--- src/rtl/eth_pkg.sv ---
// Shared definitions for the Ethernet AXI-Lite register block: register map,
// CTRL bit positions, identification default and AXI response codes.
package eth_pkg;

  // Byte offsets of the register map; only bits [4:2] are decoded.
  localparam logic [4:0] OFF_CTRL    = 5'h00;
  localparam logic [4:0] OFF_ID      = 5'h04;
  localparam logic [4:0] OFF_RX_CNT  = 5'h08;
  localparam logic [4:0] OFF_TX_CNT  = 5'h0C;
  localparam logic [4:0] OFF_CRC_CNT = 5'h10;
  localparam logic [4:0] OFF_SCRATCH = 5'h14;

  localparam logic [2:0] IDX_CTRL    = OFF_CTRL[4:2];
  localparam logic [2:0] IDX_ID      = OFF_ID[4:2];
  localparam logic [2:0] IDX_RX_CNT  = OFF_RX_CNT[4:2];
  localparam logic [2:0] IDX_TX_CNT  = OFF_TX_CNT[4:2];
  localparam logic [2:0] IDX_CRC_CNT = OFF_CRC_CNT[4:2];
  localparam logic [2:0] IDX_SCRATCH = OFF_SCRATCH[4:2];

  localparam int CTRL_TX_TEST_EN_BIT = 0;
  localparam int CTRL_SOFT_RST_BIT   = 1;

  localparam logic [31:0] ID_DEFAULT = 32'h0E7A_0001;

  localparam logic [1:0] RESP_OKAY   = 2'b00;
  localparam logic [1:0] RESP_SLVERR = 2'b10;

  typedef struct packed {
    logic [31:0] data;
    logic [3:0]  strb;
  } wbeat_t;

  function automatic logic idx_mapped(input logic [2:0] idx);
    return idx <= IDX_SCRATCH;
  endfunction

endpackage

--- src/rtl/eth_sat_cnt.sv ---
// Saturating event counter: +1 per pulse, sticks at all-ones, synchronous clear.
module eth_sat_cnt #(
  parameter int W = 32
) (
  input  logic         clk_i,
  input  logic         rst_ni,
  input  logic         pulse_i,
  input  logic         clr_i,
  output logic [W-1:0] count_o
);

  logic [W-1:0] cnt_q, cnt_d;

  // A clear that lands on the same edge as a pulse still counts that pulse.
  always_comb begin
    cnt_d = cnt_q;
    if (clr_i) begin
      cnt_d = pulse_i ? {{(W-1){1'b0}}, 1'b1} : '0;
    end else if (pulse_i && (cnt_q != {W{1'b1}})) begin
      cnt_d = cnt_q + {{(W-1){1'b0}}, 1'b1};
    end
  end

  always_ff @(posedge clk_i or negedge rst_ni) begin
    if (!rst_ni) cnt_q <= '0;
    else         cnt_q <= cnt_d;
  end

  assign count_o = cnt_q;

endmodule

--- src/rtl/eth_axil_regs.sv ---
// AXI4-Lite slave holding Ethernet MAC control, ID, frame/CRC counters and scratch.
// Valid/ready: a beat transfers on a rising edge where valid and ready are both 1.
module eth_axil_regs
  import eth_pkg::*;
#(
  parameter logic [31:0] ID_VALUE = ID_DEFAULT
) (
  input  logic        AXI_Clk,
  input  logic        AXI_Rstn,
  input  logic        AXI_awvalid,
  output logic        AXI_awready,
  input  logic [31:0] AXI_awaddr,
  input  logic        AXI_wvalid,
  output logic        AXI_wready,
  input  logic [31:0] AXI_wdata,
  input  logic [3:0]  AXI_wstrb,
  output logic        AXI_bvalid,
  input  logic        AXI_bready,
  output logic [1:0]  AXI_bresp,
  input  logic        AXI_arvalid,
  output logic        AXI_arready,
  input  logic [31:0] AXI_araddr,
  output logic        AXI_rvalid,
  input  logic        AXI_rready,
  output logic [31:0] AXI_rdata,
  output logic [1:0]  AXI_rresp,
  input  logic        Rx_Frame_Pulse,
  input  logic        Tx_Frame_Pulse,
  input  logic        Rx_Crc_Err_Pulse,
  output logic        Ctrl_Tx_Test_En,
  output logic        Ctrl_Soft_Rst,
  output logic        Dbg_Rd_State
);

  localparam logic [0:0] R_IDLE = 1'b0;
  localparam logic [0:0] R_RESP = 1'b1;

  logic        ready_en_q;
  logic        aw_held_q, aw_held_d;
  logic [2:0]  aw_idx_q, aw_idx_d;
  logic        w_held_q, w_held_d;
  wbeat_t      wbeat_q, wbeat_d;
  logic        bvalid_q, bvalid_d;
  logic [1:0]  bresp_q, bresp_d;
  logic        tx_en_q, tx_en_d;
  logic        soft_rst_q, soft_rst_d;
  logic [31:0] scratch_q, scratch_d;
  logic [0:0]  r_state_q, r_state_d;
  logic [31:0] rdata_q, rdata_d;
  logic [1:0]  rresp_q, rresp_d;

  logic        aw_hs, w_hs, b_hs, ar_hs, commit;
  logic [2:0]  c_idx;
  wbeat_t      c_beat;
  logic        clr_rx, clr_tx, clr_crc;
  logic [31:0] rx_cnt, tx_cnt, crc_cnt;
  logic [31:0] rd_mux_data;
  logic [1:0]  rd_mux_resp;
  logic        unused_addr_bits;

  assign unused_addr_bits = ^{AXI_awaddr[31:5], AXI_awaddr[1:0],
                              AXI_araddr[31:5], AXI_araddr[1:0]};

  // ready_en_q keeps all ready outputs low while reset is asserted.
  assign AXI_awready = ready_en_q & ~aw_held_q & ~bvalid_q;
  assign AXI_wready  = ready_en_q & ~w_held_q & ~bvalid_q;
  assign AXI_arready = ready_en_q & (r_state_q == R_IDLE);

  assign aw_hs = AXI_awvalid & AXI_awready;
  assign w_hs  = AXI_wvalid & AXI_wready;
  assign b_hs  = bvalid_q & AXI_bready;
  assign ar_hs = AXI_arvalid & AXI_arready;

  assign c_idx  = aw_held_q ? aw_idx_q : AXI_awaddr[4:2];
  assign c_beat = w_held_q ? wbeat_q : '{data: AXI_wdata, strb: AXI_wstrb};
  assign commit = (aw_held_q | aw_hs) & (w_held_q | w_hs) & ~bvalid_q;

  assign clr_rx  = commit & (c_idx == IDX_RX_CNT);
  assign clr_tx  = commit & (c_idx == IDX_TX_CNT);
  assign clr_crc = commit & (c_idx == IDX_CRC_CNT);

  always_comb begin
    aw_held_d  = aw_held_q;
    aw_idx_d   = aw_idx_q;
    w_held_d   = w_held_q;
    wbeat_d    = wbeat_q;
    bvalid_d   = bvalid_q;
    bresp_d    = bresp_q;
    tx_en_d    = tx_en_q;
    scratch_d  = scratch_q;
    soft_rst_d = 1'b0;
    if (aw_hs) begin
      aw_held_d = 1'b1;
      aw_idx_d  = AXI_awaddr[4:2];
    end
    if (w_hs) begin
      w_held_d = 1'b1;
      wbeat_d  = '{data: AXI_wdata, strb: AXI_wstrb};
    end
    if (commit) begin
      bvalid_d = 1'b1;
      bresp_d  = idx_mapped(c_idx) ? RESP_OKAY : RESP_SLVERR;
      if (c_idx == IDX_CTRL && c_beat.strb[0]) begin
        tx_en_d    = c_beat.data[CTRL_TX_TEST_EN_BIT];
        soft_rst_d = c_beat.data[CTRL_SOFT_RST_BIT];
      end
      if (c_idx == IDX_SCRATCH) begin
        for (int b = 0; b < 4; b++) begin
          if (c_beat.strb[b]) scratch_d[8*b +: 8] = c_beat.data[8*b +: 8];
        end
      end
    end
    // Both held beats stay parked until the response is accepted.
    if (b_hs) begin
      bvalid_d  = 1'b0;
      bresp_d   = RESP_OKAY;
      aw_held_d = 1'b0;
      w_held_d  = 1'b0;
    end
  end

  always_comb begin
    rd_mux_data = '0;
    rd_mux_resp = RESP_OKAY;
    case (AXI_araddr[4:2])
      IDX_CTRL:    rd_mux_data[CTRL_TX_TEST_EN_BIT] = tx_en_q;
      IDX_ID:      rd_mux_data = ID_VALUE;
      IDX_RX_CNT:  rd_mux_data = rx_cnt;
      IDX_TX_CNT:  rd_mux_data = tx_cnt;
      IDX_CRC_CNT: rd_mux_data = crc_cnt;
      IDX_SCRATCH: rd_mux_data = scratch_q;
      default:     rd_mux_resp = RESP_SLVERR;
    endcase
  end

  always_comb begin
    r_state_d = r_state_q;
    rdata_d   = rdata_q;
    rresp_d   = rresp_q;
    if (r_state_q == R_IDLE) begin
      if (ar_hs) begin
        r_state_d = R_RESP;
        rdata_d   = rd_mux_data;
        rresp_d   = rd_mux_resp;
      end
    end else if (AXI_rready) begin
      r_state_d = R_IDLE;
    end
  end

  always_ff @(posedge AXI_Clk or negedge AXI_Rstn) begin
    if (!AXI_Rstn) begin
      ready_en_q <= 1'b0;
      aw_held_q  <= 1'b0;
      aw_idx_q   <= '0;
      w_held_q   <= 1'b0;
      wbeat_q    <= '0;
      bvalid_q   <= 1'b0;
      bresp_q    <= RESP_OKAY;
      tx_en_q    <= 1'b0;
      soft_rst_q <= 1'b0;
      scratch_q  <= '0;
      r_state_q  <= R_IDLE;
      rdata_q    <= '0;
      rresp_q    <= RESP_OKAY;
    end else begin
      ready_en_q <= 1'b1;
      aw_held_q  <= aw_held_d;
      aw_idx_q   <= aw_idx_d;
      w_held_q   <= w_held_d;
      wbeat_q    <= wbeat_d;
      bvalid_q   <= bvalid_d;
      bresp_q    <= bresp_d;
      tx_en_q    <= tx_en_d;
      soft_rst_q <= soft_rst_d;
      scratch_q  <= scratch_d;
      r_state_q  <= r_state_d;
      rdata_q    <= rdata_d;
      rresp_q    <= rresp_d;
    end
  end

  eth_sat_cnt #(.W(32)) u_rx_cnt (
    .clk_i(AXI_Clk), .rst_ni(AXI_Rstn), .pulse_i(Rx_Frame_Pulse), .clr_i(clr_rx), .count_o(rx_cnt)
  );
  eth_sat_cnt #(.W(32)) u_tx_cnt (
    .clk_i(AXI_Clk), .rst_ni(AXI_Rstn), .pulse_i(Tx_Frame_Pulse), .clr_i(clr_tx), .count_o(tx_cnt)
  );
  eth_sat_cnt #(.W(32)) u_crc_cnt (
    .clk_i(AXI_Clk), .rst_ni(AXI_Rstn), .pulse_i(Rx_Crc_Err_Pulse), .clr_i(clr_crc), .count_o(crc_cnt)
  );

  assign AXI_bvalid      = bvalid_q;
  assign AXI_bresp       = bresp_q;
  assign AXI_rvalid      = (r_state_q == R_RESP);
  assign AXI_rdata       = rdata_q;
  assign AXI_rresp       = rresp_q;
  assign Ctrl_Tx_Test_En = tx_en_q;
  assign Ctrl_Soft_Rst   = soft_rst_q;
  assign Dbg_Rd_State    = r_state_q;

endmodule

--- config.mk ---
export PLATFORM = ihp-sg13g2
export DESIGN_NAME = eth_axil_regs
export DESIGN_NICKNAME = d
export VERILOG_FILES = /design/src/rtl/eth_pkg.sv /design/src/rtl/eth_sat_cnt.sv /design/src/rtl/eth_axil_regs.sv
export SDC_FILE = /design/constraint.sdc
export NUM_CORES = 1
export LEC_CHECK = 0
export ABC_CLOCK_PERIOD_IN_PS = 2100
export BUFFER_PORTS_ARGS = -buffer_cell sg13g2_buf_2
export CAP_MARGIN = 20
export CORE_ASPECT_RATIO = 0.75
export CORE_MARGIN = 24
export CORE_UTILIZATION = 35
export CTS_BUF_LIST = sg13g2_buf_2 sg13g2_buf_4 sg13g2_buf_8
export DETAILED_ROUTE_END_ITERATION = 16
export PLACE_DENSITY = 0.63
export SYNTH_ARGS = -nofsm -noshare
export SYNTH_HDL_FRONTEND = slang
export SYNTH_SLANG_ARGS = --single-unit
--- constraint.sdc ---
create_clock -name AXI_Clk -period 2.1 [get_ports AXI_Clk]
set_clock_uncertainty 0.1 [all_clocks]
set_input_delay 0.21 -clock AXI_Clk [delete_from_list [all_inputs] [get_ports AXI_Clk]]
set_output_delay 0.21 -clock AXI_Clk [all_outputs]
set_load 0.1 [all_outputs]
* After elaboration in Yosys (flattened, before gate mapping)
Index checks and enable logic that the tools add are counted.
** Operators by class
- Equality and inequality tests :: 12
- Bitwise logic cells :: 20
- Reduce and logical (&&, ||, !) cells :: 19
- Muxes and demuxes :: 28
- $lt $le $gt $ge :: 1
- $add $sub $neg :: 3
** Operators by type and width (number)
- 2-to-1 mux 32 bit :: 6
- case mux 31 bit (5 select lines) :: 1
- adder 32 x 1 -> 32 bit (second input constant) :: 3
- != test 32 bit (second input constant) :: 3
- 2-to-1 mux 36 bit :: 1
- bitwise AND 1 bit :: 14
- 2-to-1 mux 1 bit :: 14
- equality test 3 x 2 -> 1 bit (second input constant) :: 4
- equality test 3 bit (second input constant) :: 4
- AND reduction 3 bit :: 4
- nonzero test 2 bit :: 6
- 2-to-1 mux 2 bit :: 4
- logical NOT 3 bit :: 2
- case mux 1 bit (6 select lines) :: 1
- OR reduction 6 bit :: 1
- logical AND 1 bit :: 4
- inverter 1 bit :: 4
- AND reduction 2 bit :: 2
- equality test 3 x 1 -> 1 bit (second input constant) :: 1
- less-or-equal comparator 3 bit (second input constant) :: 1
- 2-to-1 mux 3 bit :: 1
- OR 1 bit :: 2
** Word-level totals
- Logic and storage cells :: 103
- Output and inout port bits :: 44
- Flip-flop bits (word level) :: 210
- Input bits :: 110

* Depth between registers and ports, before layout
Gate-level depths: netlist (run 1).
- Depth in word-level cells :: 9
- Mapped depth :: 9
- Depth with buffers taken out :: 5

* Hierarchy
From an unflattened synthesis (run 1), not the netlist that was laid out.
** Unflattened totals
- Cell total of the unflattened synthesis :: 1028
- Area, all modules :: 19541.9 µm²
** By module, submodules not included
- eth_axil_regs :: sequential area each 5486.7 µm², instances 1, cells each 467, area each 10239.5 µm²
- eth_sat_cnt :: sequential area each 1567.6 µm², instances 3, cells each 187, area each 3100.8 µm²

* Worst setup path after synthesis (run 1)
OpenSTA, ideal clock, no wires.
- Path kind :: register to register
- Start :: register bvalid_q (netlist: AXI_bvalid)
- End :: register wbeat_q[10] (netlist name)
- Library setup time :: 118 ps
- Cell stages (with the launch flop) :: 9
- Buffers on the path :: 3
- Data required time :: 1882 ps
- Setup slack :: -155 ps
- Period minus slack after synthesis :: 2255 ps
- Arrival time :: 2037 ps
- Cells stage by stage :: dfrbpq_1 buf_1 inv_1 nand2_1 nor2_1 nand2_1 buf_1 buf_1 mux2_1
** Between the ends
- Word-level cells in the longest chain between the ends :: 3
** Ends and longest elaborated chain
- start: declaration :: RTL line eth_axil_regs.sv:43 : logic bvalid_q, bvalid_d;
- start signal: assignment :: RTL line eth_axil_regs.sv:172 : bvalid_q <= bvalid_d;
- inverter 1 bit :: RTL line eth_axil_regs.sv:66 : assign AXI_wready = ready_en_q & ~w_held_q & ~bvalid_q;
- bitwise AND 1 bit :: RTL line eth_axil_regs.sv:66
- net AXI_wready :: RTL line eth_axil_regs.sv:14 : output logic AXI_wready,
- bitwise AND 1 bit :: RTL line eth_axil_regs.sv:70 : assign w_hs = AXI_wvalid & AXI_wready;
- end signal: assignment :: RTL line eth_axil_regs.sv:171 : wbeat_q <= wbeat_d;
- end: declaration :: RTL line eth_axil_regs.sv:42 : wbeat_t wbeat_q, wbeat_d;
The timed path passes the listed nets, and every way through them passes these cells.
A chain may end at the register's enable or synchronous reset.

* Final worst setup path (run 1)
- Start :: register u_tx_cnt.cnt_q[13] (netlist: u_tx_cnt.count_o[13])
- End :: register u_tx_cnt.cnt_q[27] (netlist: u_tx_cnt.count_o[27])
** Between the ends
- Word-level cells in the longest chain between the ends :: 3
- Elaborated cells on any way between the ends :: 6
- Classes of those cells :: add/sub (1); eq/ne (1); mux (2); reduce/logical (2)
** Ends and longest elaborated chain
- start: declaration :: RTL line eth_sat_cnt.sv:12 : logic [W-1:0] cnt_q, cnt_d;
- start signal: assignment :: RTL line eth_sat_cnt.sv:26 : else cnt_q <= cnt_d;
- adder 32 x 1 -> 32 bit / != test 32 bit (equally long branches) :: RTL line eth_sat_cnt.sv:20, eth_sat_cnt.sv:19
- 2-to-1 mux 32 bit / logical AND 1 bit (equally long branches) :: RTL line eth_sat_cnt.sv:19 : end else if (pulse_i && (cnt_q != {W{1'b1}})) begin
- 2-to-1 mux 32 bit / nonzero test 2 bit (equally long branches)
Parallel ways exist; a longest one is shown, timed or not. The select of a mux whose other input is x is not followed.

==> impl_summary.md, run 1 <==
Critical path
For the worst setup path, the data required time is 2.15 ns. In this run the worst path has a maximum fanout of 6. The beginning of the worst register-to-register path is u_tx_cnt.count_o[13]. The endpoint identified for the worst register-to-register timing path is u_tx_cnt.count_o[27]. The data arrival time of the worst path is 1.84 ns.

The kind of cell adding the most delay to the critical path is simple AND/OR/NAND/NOR gates. The count of buffer and inverter cells on the critical path is 0. The slowest stage of the critical path belongs to the cell nor3_1. The critical path goes through and4_1 -> nand4_1 -> nor3_1 -> and3_1 -> mux2_1. STA classifies the critical path startpoint as a flop. Measured in cells, the most critical reg-to-reg path has a length of 5.

The slack of the worst reg-to-reg path is 0.31 ns. The path type of the worst setup path is reg -> reg. STA classifies the critical path endpoint as a flop.

The largest single stage delay on the critical path is 0.35 ns.

Die
The die height is 256 um. For this floorplan the total number of well-tap instances is 0. For this configuration, the core starts out at a cell density of 35.7%. The top-level port count is 154.

From left edge to right edge, the die measures 326 um. The region available for standard cell placement spans 56600 um^2. The die covers 83400 um^2.

The floorplan has 54 rows.

STA
The number of pins with negative max-slew slack in the final report is 0. The final period utilization is 85.2%. The transition time at the pin with the least slew margin is 0.437 ns. The maximum clock frequency is 559 MHz. The final number of setup-violating endpoints is 0. The number of endpoints with negative hold slack in the final report is 0. The remaining max-slew budget at the tightest pin is 82.6%. The number of max-fanout violations in the final report came to 0. Setup repair after global routing left no endpoint under its margin. The shortest clock period the worst path allows after layout is 1.79 ns. The setup total negative slack is 0 ns.

Synth
The register area share after synthesis is 50.4%. The number of synthesized register bits is 208. The largest total area in the synthesized netlist belongs to dfrbpq_1. The synthesized area divided by synthesized cell count is 18.1 um^2. The number of synthesis warnings is 1. Summing every instance area after synthesis gives 20200 um^2. In this run, distinct cell masters in the synthesized netlist total 33.

The top cell type's share of synthesized area is 50.4%. The number of standard cells after synthesis is 1120. Yosys attributes the largest share of cell area to dfrbpq_1, mux2_1, a21oi_1.

Pwr
Summed over all cells, the static leakage comes to 2280 nW. The worst voltage drop across the vdd grid is 7.60 mV. In this run the power density over the cells is 540 nW/um^2. The total chip power is 11.8 mW.

Layout
Cells with a size suffix above 1 make up 11.3% of the layout. The number of antenna diodes in the final layout is 0. The library cells used most frequently in the layout, excluding fill and tap cells, are dfrbpq_1, mux2_1, buf_1. The final layout net count is 1371. Counting the fill cells in the layout gives 3487. The relative area change from synthesis to final layout is 8.43%.

The commonest non-fill, non-tap cell in the layout is dfrbpq_1. After the flow finishes, the layout carries non-filler instances totaling 1261.

Route
Using the TritonRoute via totals, the vias-per-cell ratio works out to 6.92. The count of antenna-violating nets left after detailed routing is 0. In the routed design, unresolved DRC markers number 0. The number of vias in the routed layout is 8725. The violation count after the first detailed-routing iteration is 418. The wire length after detailed routing is 41.9 mm. The number of search-and-repair iterations in the first detailed-routing pass is 4.

The post-detailed-route wirelength per cell is 33.2 um.

Min path
In this run the most critical hold path is launched from AXI_wdata[28]. The hold-critical path depth is 2. The type of the tightest min-delay check is in -> reg.

The path with the worst hold slack has its endpoint at wbeat_q[32].

Clock network
The insertion delay to the later sink of the worst-skew pair is 0.27 ns. The count of cells resized by post-cts repair is 0. The clock drives 208 sinks. The cell sitting at the root of the clock tree is a buf_8.

The longest clock path from root to sink contains 3 buffers. The hold buffer count at cts is 2. The total number of H-tree levels is 2.

Counting the buffers created by CTS gives 31. TritonCTS built the clock tree. The number of setup buffers added after CTS is 0. Clock-pin slew was measured on the worst setup and hold paths at 0.03 ns.

Global routing
The number of global-route vias before repair is 9199. The total congestion overflow after global routing is 0. The number of antenna violations at the first check in global routing is 0.

The total global routing track utilization is 6.42%. The global-route wire length before repair is 63.5 mm. The pin count of the biggest net entering global routing is 9.

Run
The number of max-capacitance violations reported is 0.

Placement
The number of I/O port buffers is 93. After legalization and detailed placement, the total HPWL measured 33.3 mm. The placer congestion estimate is 0.516. The total placed cells including tap cells is 1226.

Run status
The run finished with clean final reports.
==> through the flow <==
step	area [um^2]	utilization, %	worst slack (ns)	hold WS [ns]
detailed placement	21100	37.3	0.374	0.177
floorplan	20200	-	0.0830	0.174
CTS	21900	38.7	0.359	0.0131
finish	21900	38.7	0.311	0.0362
global placement	21100	37.3	0.387	0.177
global route	21900	38.7	0.184	0.00529
==> cell type report <==
class                      instances  area [um^2]  share of cell area [%]
multi-input combinational        758         8840                    40.3
clock buffer                      33          778                    3.55
inverter                          25          136                   0.621
tie                                3         21.8                  0.0993
timing repair buffer             234         1970                    8.97
sequential                       208        10200                    46.5
==> per-layer routing <==
| layer | global-route usage, % | routed length [um] |
|---|---|---|
| Metal2 | 14.9 | 21400 |
| Metal3 | 11.0 | 19800 |
| Metal4 | 0.123 | 709 |
| Metal5 | 0 | 13 |
==> worst register-to-register path: stages, from the launching register on <==
cell,delay [ns]
dfrbpq_1,0.25
and4_1,0.26
nand4_1,0.34
nor3_1,0.35
and3_1,0.22
mux2_1,0.17
==> sequential cells by signal, summed over array words and instances (netlist names), 3 cells and up <==
name,flops
AXI_rdata,32
aw_idx_q,3
scratch_q,32
u_crc_cnt.count_o,32
u_rx_cnt.count_o,32
u_tx_cnt.count_o,32
wbeat_q,36
==> cells by family (layout without fill, tap and decap cells) <==
logic type                after synthesis  count (layout)  synth area share (%)
muxes                                 148             148                  13.3
AOI/OAI and AO/OA                     262             262                  12.8
and+or+nand+nor                       336             336                  16.8
DFF                                   208             208                  50.4
xor gates and xnor gates               12              12                 0.861
buffers and inverters                 152             292                  5.87
other                                   2               3                0.0718
==> report_power, final <==
group | total [mW] | switching (mW) | internal, mW
logic | 2.44 | 1.41 | 1.03
registers | 7.23 | 0.493 | 6.74
clock network | 2.15 | 0.995 | 1.16
==> worst max-delay path by stage <==
stage | endpoint | from | cells after the start
after floorplan | aw_idx_q[2] | AXI_bvalid | 6
after global placement | u_rx_cnt.count_o[5] | u_rx_cnt.count_o[25] | 6
after detailed placement | u_tx_cnt.count_o[27] | u_tx_cnt.count_o[13] | 5
after CTS | u_tx_cnt.count_o[27] | u_tx_cnt.count_o[13] | 5
after global routing | u_rx_cnt.count_o[5] | u_rx_cnt.count_o[25] | 6
final | u_tx_cnt.count_o[27] | u_tx_cnt.count_o[13] | 5
==> cell usage after synthesis, drive strengths merged <==
library cell    n
nor2b          14
tiehi           1
and2           23
or2             5
nand3          27
nand3b          4
nand4          38
and4           19
a221oi         27
or3            55
nand2          55
nand2b         11
inv            25
o21ai          87
nor3           20
xor2            7
tielo           1
mux2          148
and3           10
a21oi         119
a22oi          26
buf           127
dfrbpq        208
xnor2           5
nor2           39
a21o            3
nor4           13
or4             3
Power figures use the tool's default switching activity.
==> inputs of run 2 (changes only) <==
ABC_AREA = 1   (was default)
==> run 2 against run 1 <==
Net effect:
- the run now ends with negative setup slack unresolved
- combinational power shrank 4%
- synthesized cell count grew 20%
- flip-flop and latch count unchanged
- register-to-register slack got worse by 0.86 ns
- first-iteration DRC count up 38%
- largest cell class unchanged
- largest power group unchanged
==> impl_summary.md, run 2 <==
Run status
The flow ran to the end, but the final reports show violations. The checks that failed: negative setup slack.

Placement
The number of I/O port buffers is 93 (unchanged). The post-placement worst setup slack is -0.543 ns (-0.917 ns). The placer congestion estimate was 0.490 (-5.0%).

The sum of net half-perimeters after detailed placement is 38.4 mm (+15%).

Die
The top-level port count came to 154 (unchanged). The row count is 54 (unchanged). The die height came to 256 um (about the same). The tap cell instance count is 0 (unchanged). The area of the die came to 83600 um^2 (+0.20%). The effective utilization at floorplan is 35.8% (+0.083 points). The die width is 326 um (about the same).

The placeable core area was 56600 um^2 (unchanged).

Critical path
The data arrival time of the worst path is 2.72 ns (+0.88 ns). The endpoint of the worst-slack reg-to-reg timing path is u_tx_cnt.count_o[22]. The data required time at the worst endpoint is 2.16 ns (about the same). The signal on the critical path passes through nand2_2 -> nor3_2 -> nand4_1 -> nor3_2 -> nand4_1 -> nor3_2 -> nand4_1 -> buf_2 -> nor3_2 -> nand4_1 -> nor3_2 -> nand4_1 -> nor3_2 -> nand4_1 -> nand2_2 -> nand2_2 -> buf_4 -> nand2_2 -> nand2_1. The cell with the largest stage delay on the worst path is dfrbpq_2. The endpoint type of the worst setup path is a flop.

The largest fanout of any net on the critical path came to 7 (+1). The kind of cell adding the most delay to the critical path is simple AND/OR/NAND/NOR gates. The number of cells traversed by the worst register-to-register path is 19 (+14). The slack of the worst reg-to-reg path is -0.55 ns (-0.86 ns). The startpoint identified for the worst register-to-register timing path is u_tx_cnt.count_o[0].

The worst setup path is launched from a flop. The path type of the worst setup path is reg -> reg. The count of buffer and inverter cells on the critical path was 2 (+2). The largest stage delay on the critical path is 0.19 ns (-0.16 ns).

Min path
In this run the worst hold path is classified as in -> reg. The hold-critical path depth is 3 (+1). The worst hold path begins at AXI_wstrb[0].

The worst hold path terminates at wbeat_q[0].

Synth
Ranked by total cell area, the synthesized netlist is headed by dfrbpq_1, nand2_1, nand3_1. The mapped cell area is 20300 um^2 (+0.23%). The register area share after synthesis is 50.3% (-0.12 points). The number of synthesis warnings is 1 (unchanged). By count the netlist is led by nand2_1, dfrbpq_1, inv_1. The number of synthesized register bits was 208 (unchanged).

The top cell type's share of synthesized area came to 50.3% (-0.12 points). The most common flop cell mapped by yosys is dfrbpq_1. The synthesized area divided by synthesized cell count is 15.1 um^2 (-17%).

The number of unique standard cell types used by synthesis is 31 (-6.1%). The number of standard cells after synthesis is 1345 (+20%). The most common cell in the synthesized netlist is nand2_1. The cell type with the largest total area after synthesis is dfrbpq_1.

Route
The number of vias in the routed layout is 10500 (+20%). The Metal4 routed wirelength is 1.40 mm (+97%). The average vias per placed instance is 6.11 (-12%).

The violation count after the first detailed-routing iteration came to 578 (+38%). The post-detailed-route wirelength per cell is 28.5 um (-14%). The wire length after detailed routing came to 49.1 mm (+17%). The total routed wire length on the Metal2 layer is 24.4 mm (+14%). The wire length on Metal3 is 22.8 mm (+15%). The count of antenna-violating nets left after detailed routing came to 0 (unchanged).

The detailed-route DRC error count came to 0 (unchanged). The number of search-and-repair iterations in the first detailed-routing pass is 4 (unchanged).

Global routing
The pin count of the biggest net entering global routing is 9 (unchanged). The global-route wire length before repair is 73.8 mm (+16%). The total global routing track utilization came to 7.52% (+1.1 points). The number of antenna violations at the first check in global routing is 0 (unchanged). The total congestion overflow after global routing is 0 (unchanged). The number of global-route vias before repair is 10600 (+15%).

Layout
The area of combinational cells with multiple inputs is 8750 um^2 (-0.92%). The commonest non-fill, non-tap cell in the layout is buf_1. The fill cell total of the finished layout came to 3440 (-1.3%). The flip-flop count of the largest register after layout came to 36 (unchanged).

The relative area change from synthesis to final layout is 21.0%. The antenna diode count is 0 (unchanged). The footprint of the flip-flops and latches is 10200 um^2 (+0.12%).

The library cells used most frequently in the layout, excluding fill and tap cells, are buf_1, dfrbpq_1, nand2_1. The fraction of final layout cells sized beyond drive strength 1 is 17.7% (+6.5 points). The final layout net count is 1831 (+34%).

The most flop-heavy register is wbeat_q.

Pwr
The leakage power figure is 2130 nW (-6.4%). The power density over the cells was 457 nW/um^2 (-15%). The worst voltage drop across the vdd grid is 8.54 mV (+12%).

STA
The number of endpoints with negative hold slack in the final report is 0 (unchanged). The transition time at the pin with the least slew margin came to 0.526 ns (+0.0884 ns). The maximum clock frequency is 377 MHz (-33%). The number of pins with negative max-slew slack in the final report was 0 (unchanged).

The worst setup margin came to -0.554 ns (-0.865 ns). The final number of setup-violating endpoints is 96 (+96). The remaining max-slew budget at the tightest pin is 79.0% (-3.5 points). The final period utilization came to 126% (+41 points).

The minimum hold slack is 0.0281 ns (-0.00814 ns). The number of max-fanout violations in the final report is 0 (unchanged). The shortest clock period the worst path allows after layout is 2.65 ns (+0.865 ns). Setup repair after global routing could not meet its margin everywhere.

Clock network
The TritonCTS buffer count is 31 (unchanged). The insertion delay to the later sink of the worst-skew pair is 0.28 ns (about the same). Clock tree synthesis selected as its root buffer the cell buf_8. The count of clock tree sinks is 208 (unchanged). The post-CTS clock slew at the launch and capture registers of the worst setup and hold paths is 0.04 ns (about the same). The number of buffers on the longest clock path is 3 (unchanged).

The total number of H-tree levels came to 2 (unchanged). The clock tree from TritonCTS is built.

Run
The number of max-capacitance violations reported is 0 (unchanged).
## run 2: layout make-up
| type | count | area share, % |
|---|---|---|
| inverter | 145 | 3.25 |
| multi-input combinational | 893 | 35.7 |
| timing repair buffer | 439 | 16.2 |
| clock buffer | 33 | 3.17 |
| sequential | 208 | 41.6 |
| tie | 3 | 0.0888 |
## run 2: worst reg2reg max path, stage by stage (launching register included)
cell and delay, ns:
dfrbpq_2 0.19, nand2_2 0.06, nor3_2 0.10, nand4_1 0.17
nor3_2 0.12, nand4_1 0.18, nor3_2 0.13, nand4_1 0.13
buf_2 0.12, nor3_2 0.09, nand4_1 0.16, nor3_2 0.11
nand4_1 0.18, nor3_2 0.11, nand4_1 0.16, nand2_2 0.13
nand2_2 0.09, buf_4 0.12, nand2_2 0.04, nand2_1 0.05
## run 2: worst max path at each step
stage                     slack [ns]                    end                  from  depth (start not counted)
after global placement         -0.49    u_rx_cnt.count_o[8]   u_rx_cnt.count_o[1]                         21
final                          -0.55   u_tx_cnt.count_o[22]   u_tx_cnt.count_o[0]                         19
after CTS                      -0.47    u_tx_cnt.count_o[6]   u_tx_cnt.count_o[1]                         18
after floorplan                -0.80  u_crc_cnt.count_o[26]  u_crc_cnt.count_o[0]                         20
after global routing           -0.80   u_tx_cnt.count_o[10]   u_tx_cnt.count_o[0]                         19
after detailed placement       -0.54   u_rx_cnt.count_o[13]   u_rx_cnt.count_o[1]                         21
## run 2: power breakdown
| part | internal, mW | total (mW) | switching [mW] |
|---|---|---|---|
| sequential | 6.41 | 6.70 | 0.292 |
| clock | 1.16 | 2.17 | 1.01 |
| combinational | 0.763 | 2.35 | 1.58 |
## run 2: logic make-up after synthesis
kind of cell / share of synthesized area, %
AO/OA/AOI/OAI: 11.1
XOR/XNOR: 2.65
buffers and inverters: 7.92
flip-flops: 50.3
multiplexers: 2.42
other: 0.0716
AND/OR/NAND/NOR: 25.5
## run 2: what timing repair did
| action | 4_1_cts | 5_1_grt |
|---|---|---|
| pin swaps | 19 | 18 |
| setup buffers | 70 | 19 |
| setup endpoints to repair | 96 | 96 |
| hold buffers | 1 | 0 |
| endpoints found under the hold margin | 1 | 0 |
| resized for setup | 61 | 42 |
## run 2: metal layers
layer	track usage, %	part of all wire, %	vias to the layer above
Metal3	12.8	47	240
Metal5	0.203	0.84	-
Metal1	-	-	5426
Metal4	0.00511	2.8	10
Metal2	17.5	50	4836
## run 2: per-stage QoR
step	power [mW]	area, um^2	std cells	TNS (ns)	utilization [%]
final	11.2	24500	1721	-48.04	43.3
after CTS	11.2	24300	1718	-38.97	42.9
after floorplan	8.27	20700	1346	-72.02	-
after global placement	8.97	22700	1616	-36.52	40.1
after global routing	11.6	24500	1721	-68.94	43.3
after detailed placement	9.03	22700	1617	-44.80	40.1
==> inputs of run 3 (changes only) <==
HOLD_SLACK_MARGIN = 0.05   (was default)
==> run 3 against run 2 <==
Net effect:
- the run still ends with negative setup slack unresolved
- sequential share of layout area shrank 1.1 points
- first-iteration DRC count shrank 0.69%
- flip-flop and latch count is the same
- critical endpoint unchanged
- largest cell class unchanged
==> impl_summary.md, run 3 (synthesis gave the netlist of run 2 again) <==
Placement
The sum of net half-perimeters after detailed placement is 38.4 mm (unchanged). The number of I/O port buffers is 93 (unchanged). The placer congestion estimate was 0.490 (unchanged). The cell area after placement came to 22700 um^2 (unchanged). The post-placement worst setup slack came to -0.543 ns (unchanged).

Pwr
The leakage power figure came to 2110 nW (-1.1%). The worst voltage drop across the vdd grid came to 8.81 mV (+3.2%). The switching part of the total power is 25.6% (-0.084 points).

The share of total power in sequential cells is 59.5% (-0.2 points). The power density over the cells was 447 nW/um^2 (-2.2%). The total net switching power is 2.89 mW (about the same). The power share of the combinational group came to 21.3% (+0.4 points). The share of power burned in the clock network came to 19.2% (about the same). The internal power is 8.37 mW (+0.48%). The total chip power came to 11.3 mW (+0.36%).

Layout
The flip-flop count of the largest register after layout is 36 (unchanged). The antenna diode count is 0 (unchanged). The final layout net count is 1871 (+2.2%). The fill cell total of the finished layout is 3383 (-1.7%). The post-route standard cell area excluding fillers was 25200 um^2 (+2.7%). The footprint of the flip-flops and latches is 10200 um^2 (unchanged). Relative to the synthesized area, the layout overhead comes to 24.2%. The commonest non-fill, non-tap cell in the layout is buf_1. The most flop-heavy register is wbeat_q.

The area of combinational cells with multiple inputs is 8750 um^2 (unchanged). The library cells used most frequently in the layout, excluding fill and tap cells, are buf_1, dfrbpq_1, nand2_1. The fraction of final layout cells sized beyond drive strength 1 is 17.3% (-0.40 points).

Global routing
The global-route wire length before repair is 74.4 mm (+0.83%). The number of global-route vias before repair came to 10800 (+1.3%). The pin count of the biggest net entering global routing is 9 (unchanged). The total congestion overflow after global routing is 0 (unchanged). The number of antenna violations at the first check in global routing is 0 (unchanged). The total global routing track utilization was 7.58% (+0.062 points).

STA
The shortest clock period the worst path allows after layout is 2.65 ns (+0.000359 ns). The final number of setup-violating endpoints came to 96 (unchanged). The maximum clock frequency came to 377 MHz (about the same). The number of pins with negative max-slew slack in the final report is 0 (unchanged). Setup repair after global routing could not meet its margin everywhere. The transition time at the pin with the least slew margin is 0.542 ns (+0.0162 ns). The number of max-fanout violations in the final report came to 0 (unchanged).

The number of endpoints with negative hold slack in the final report is 0 (unchanged). The minimum hold slack is 0.0728 ns (+0.0447 ns). The remaining max-slew budget at the tightest pin came to 78.4% (-0.64 points). The worst setup margin was -0.554 ns (-0.000359 ns). The final period utilization is 126% (about the same).

Route
The total routed wire length on the Metal2 layer is 24.8 mm (+1.7%). The post-detailed-route wirelength per cell is 28.1 um (-1.5%). The detailed-route DRC error count is 0 (unchanged).

The number of vias in the routed layout is 10600 (+1.2%). The count of antenna-violating nets left after detailed routing was 0 (unchanged). The wire length on Metal3 was 23.0 mm (+0.52%). The number of search-and-repair iterations in the first detailed-routing pass is 4 (unchanged). The Metal4 routed wirelength is 1.32 mm (-5.9%). The violation count after the first detailed-routing iteration is 574 (-0.69%). The wire length after detailed routing is 49.5 mm (+0.83%). The average vias per placed instance came to 6.04 (-1.1%).

Critical path
The number of cells traversed by the worst register-to-register path is 19 (unchanged). The data arrival time of the worst path is 2.72 ns (about the same). The endpoint type of the worst setup path is a flop. The critical path launch point type is a flop.

The largest fanout of any net on the critical path was 7 (unchanged). The data required time at the worst endpoint came to 2.16 ns (about the same). The path type of the worst setup path is reg -> reg.

Die
The row count is 54 (unchanged). The die width is 326 um (unchanged). The area of the die is 83600 um^2 (unchanged). The tap cell instance count is 0 (unchanged). The die height is 256 um (unchanged). The placeable core area is 56600 um^2 (unchanged). The top-level port count is 154 (unchanged). The effective utilization at floorplan is 35.8% (unchanged).

Clock network
The post-CTS clock slew at the launch and capture registers of the worst setup and hold paths is 0.03 ns (about the same). The TritonCTS buffer count is 31 (unchanged). The total number of H-tree levels is 2 (unchanged). The clock tree from TritonCTS is built. The number of buffers on the longest clock path is 3 (unchanged). The count of clock tree sinks is 208 (unchanged).

The insertion delay to the later sink of the worst-skew pair was 0.28 ns (about the same). The root cell of the clock tree is buf_8.

Min path
The hold-critical path depth is 3 (unchanged). The min-delay analysis places its worst path in the category in -> reg.

Run
The number of max-capacitance violations reported came to 0 (unchanged).

Run status
The final reports fail on negative setup slack. The flow ran to the end, but the final reports show violations.
-- run 3: stage by stage --
step | util [%] | TNS (ns) | std cells
after global placement | 40.1 | -36.52 | 1616
final | 44.5 | -47.88 | 1761
after floorplan | - | -72.02 | 1346
after CTS | 44.1 | -38.97 | 1757
after global routing | 44.5 | -68.94 | 1761
after detailed placement | 40.1 | -44.80 | 1617
-- run 3: worst paths after layout --
kind,from,to,slack [ns]
max in group asynchronous,AXI_Rstn,wbeat_q[3],1.11
setup reg to reg,u_tx_cnt.count_o[0],u_tx_cnt.count_o[22],-0.55
min in group asynchronous,AXI_Rstn,AXI_rdata[5],0.30
hold / removal,Rx_Crc_Err_Pulse,u_crc_cnt.count_o[24],0.07
hold reg to reg,wbeat_q[4],wbeat_q[4],0.19
setup / recovery,u_tx_cnt.count_o[0],u_tx_cnt.count_o[22],-0.55
-- run 3: layout make-up --
cell class	count	share of cell area (%)
inverters	145	3.16
multi-input cells	893	34.8
flip-flops and latches	208	40.5
tie cells	3	0.0865
clock buffers	33	3.09
repair buffers	479	18.4
-- run 3: timing repair --
action,4_1_cts,5_1_grt
setup buffers,70,19
hold buffers,40,1
pin swaps,19,18
gates resized for setup,61,42
hold endpoints to repair,40,1
setup endpoints to repair,96,96
-- run 3: worst max-delay path: stages, from the launching register on --
cell	delay, ns
dfrbpq_2	0.19
nand2_2	0.06
nor3_2	0.10
nand4_1	0.16
nor3_2	0.12
nand4_1	0.18
nor3_2	0.13
nand4_1	0.13
buf_2	0.12
nor3_2	0.09
nand4_1	0.16
nor3_2	0.11
nand4_1	0.17
nor3_2	0.11
nand4_1	0.16
nand2_2	0.13
nand2_2	0.09
buf_4	0.12
nand2_2	0.04
nand2_1	0.05
-- run 3: power by group through the flow --
stage / logic [mW] / clock network [mW] / registers (mW)
after floorplan: 1.11 / 0 / 7.16
after global placement: 2.22 / 0 / 6.74
after detailed placement: 2.27 / 0 / 6.76
after CTS: 2.36 / 2.18 / 6.71
after global routing: 2.61 / 2.32 / 6.75
final: 2.39 / 2.17 / 6.70
-- run 3: layer usage --
layer | share of wire [%] | global-route usage (%)
Metal5 | 0.72 | 0.203
Metal4 | 2.7 | 0.00511
Metal3 | 46 | 12.8
Metal2 | 50 | 17.8
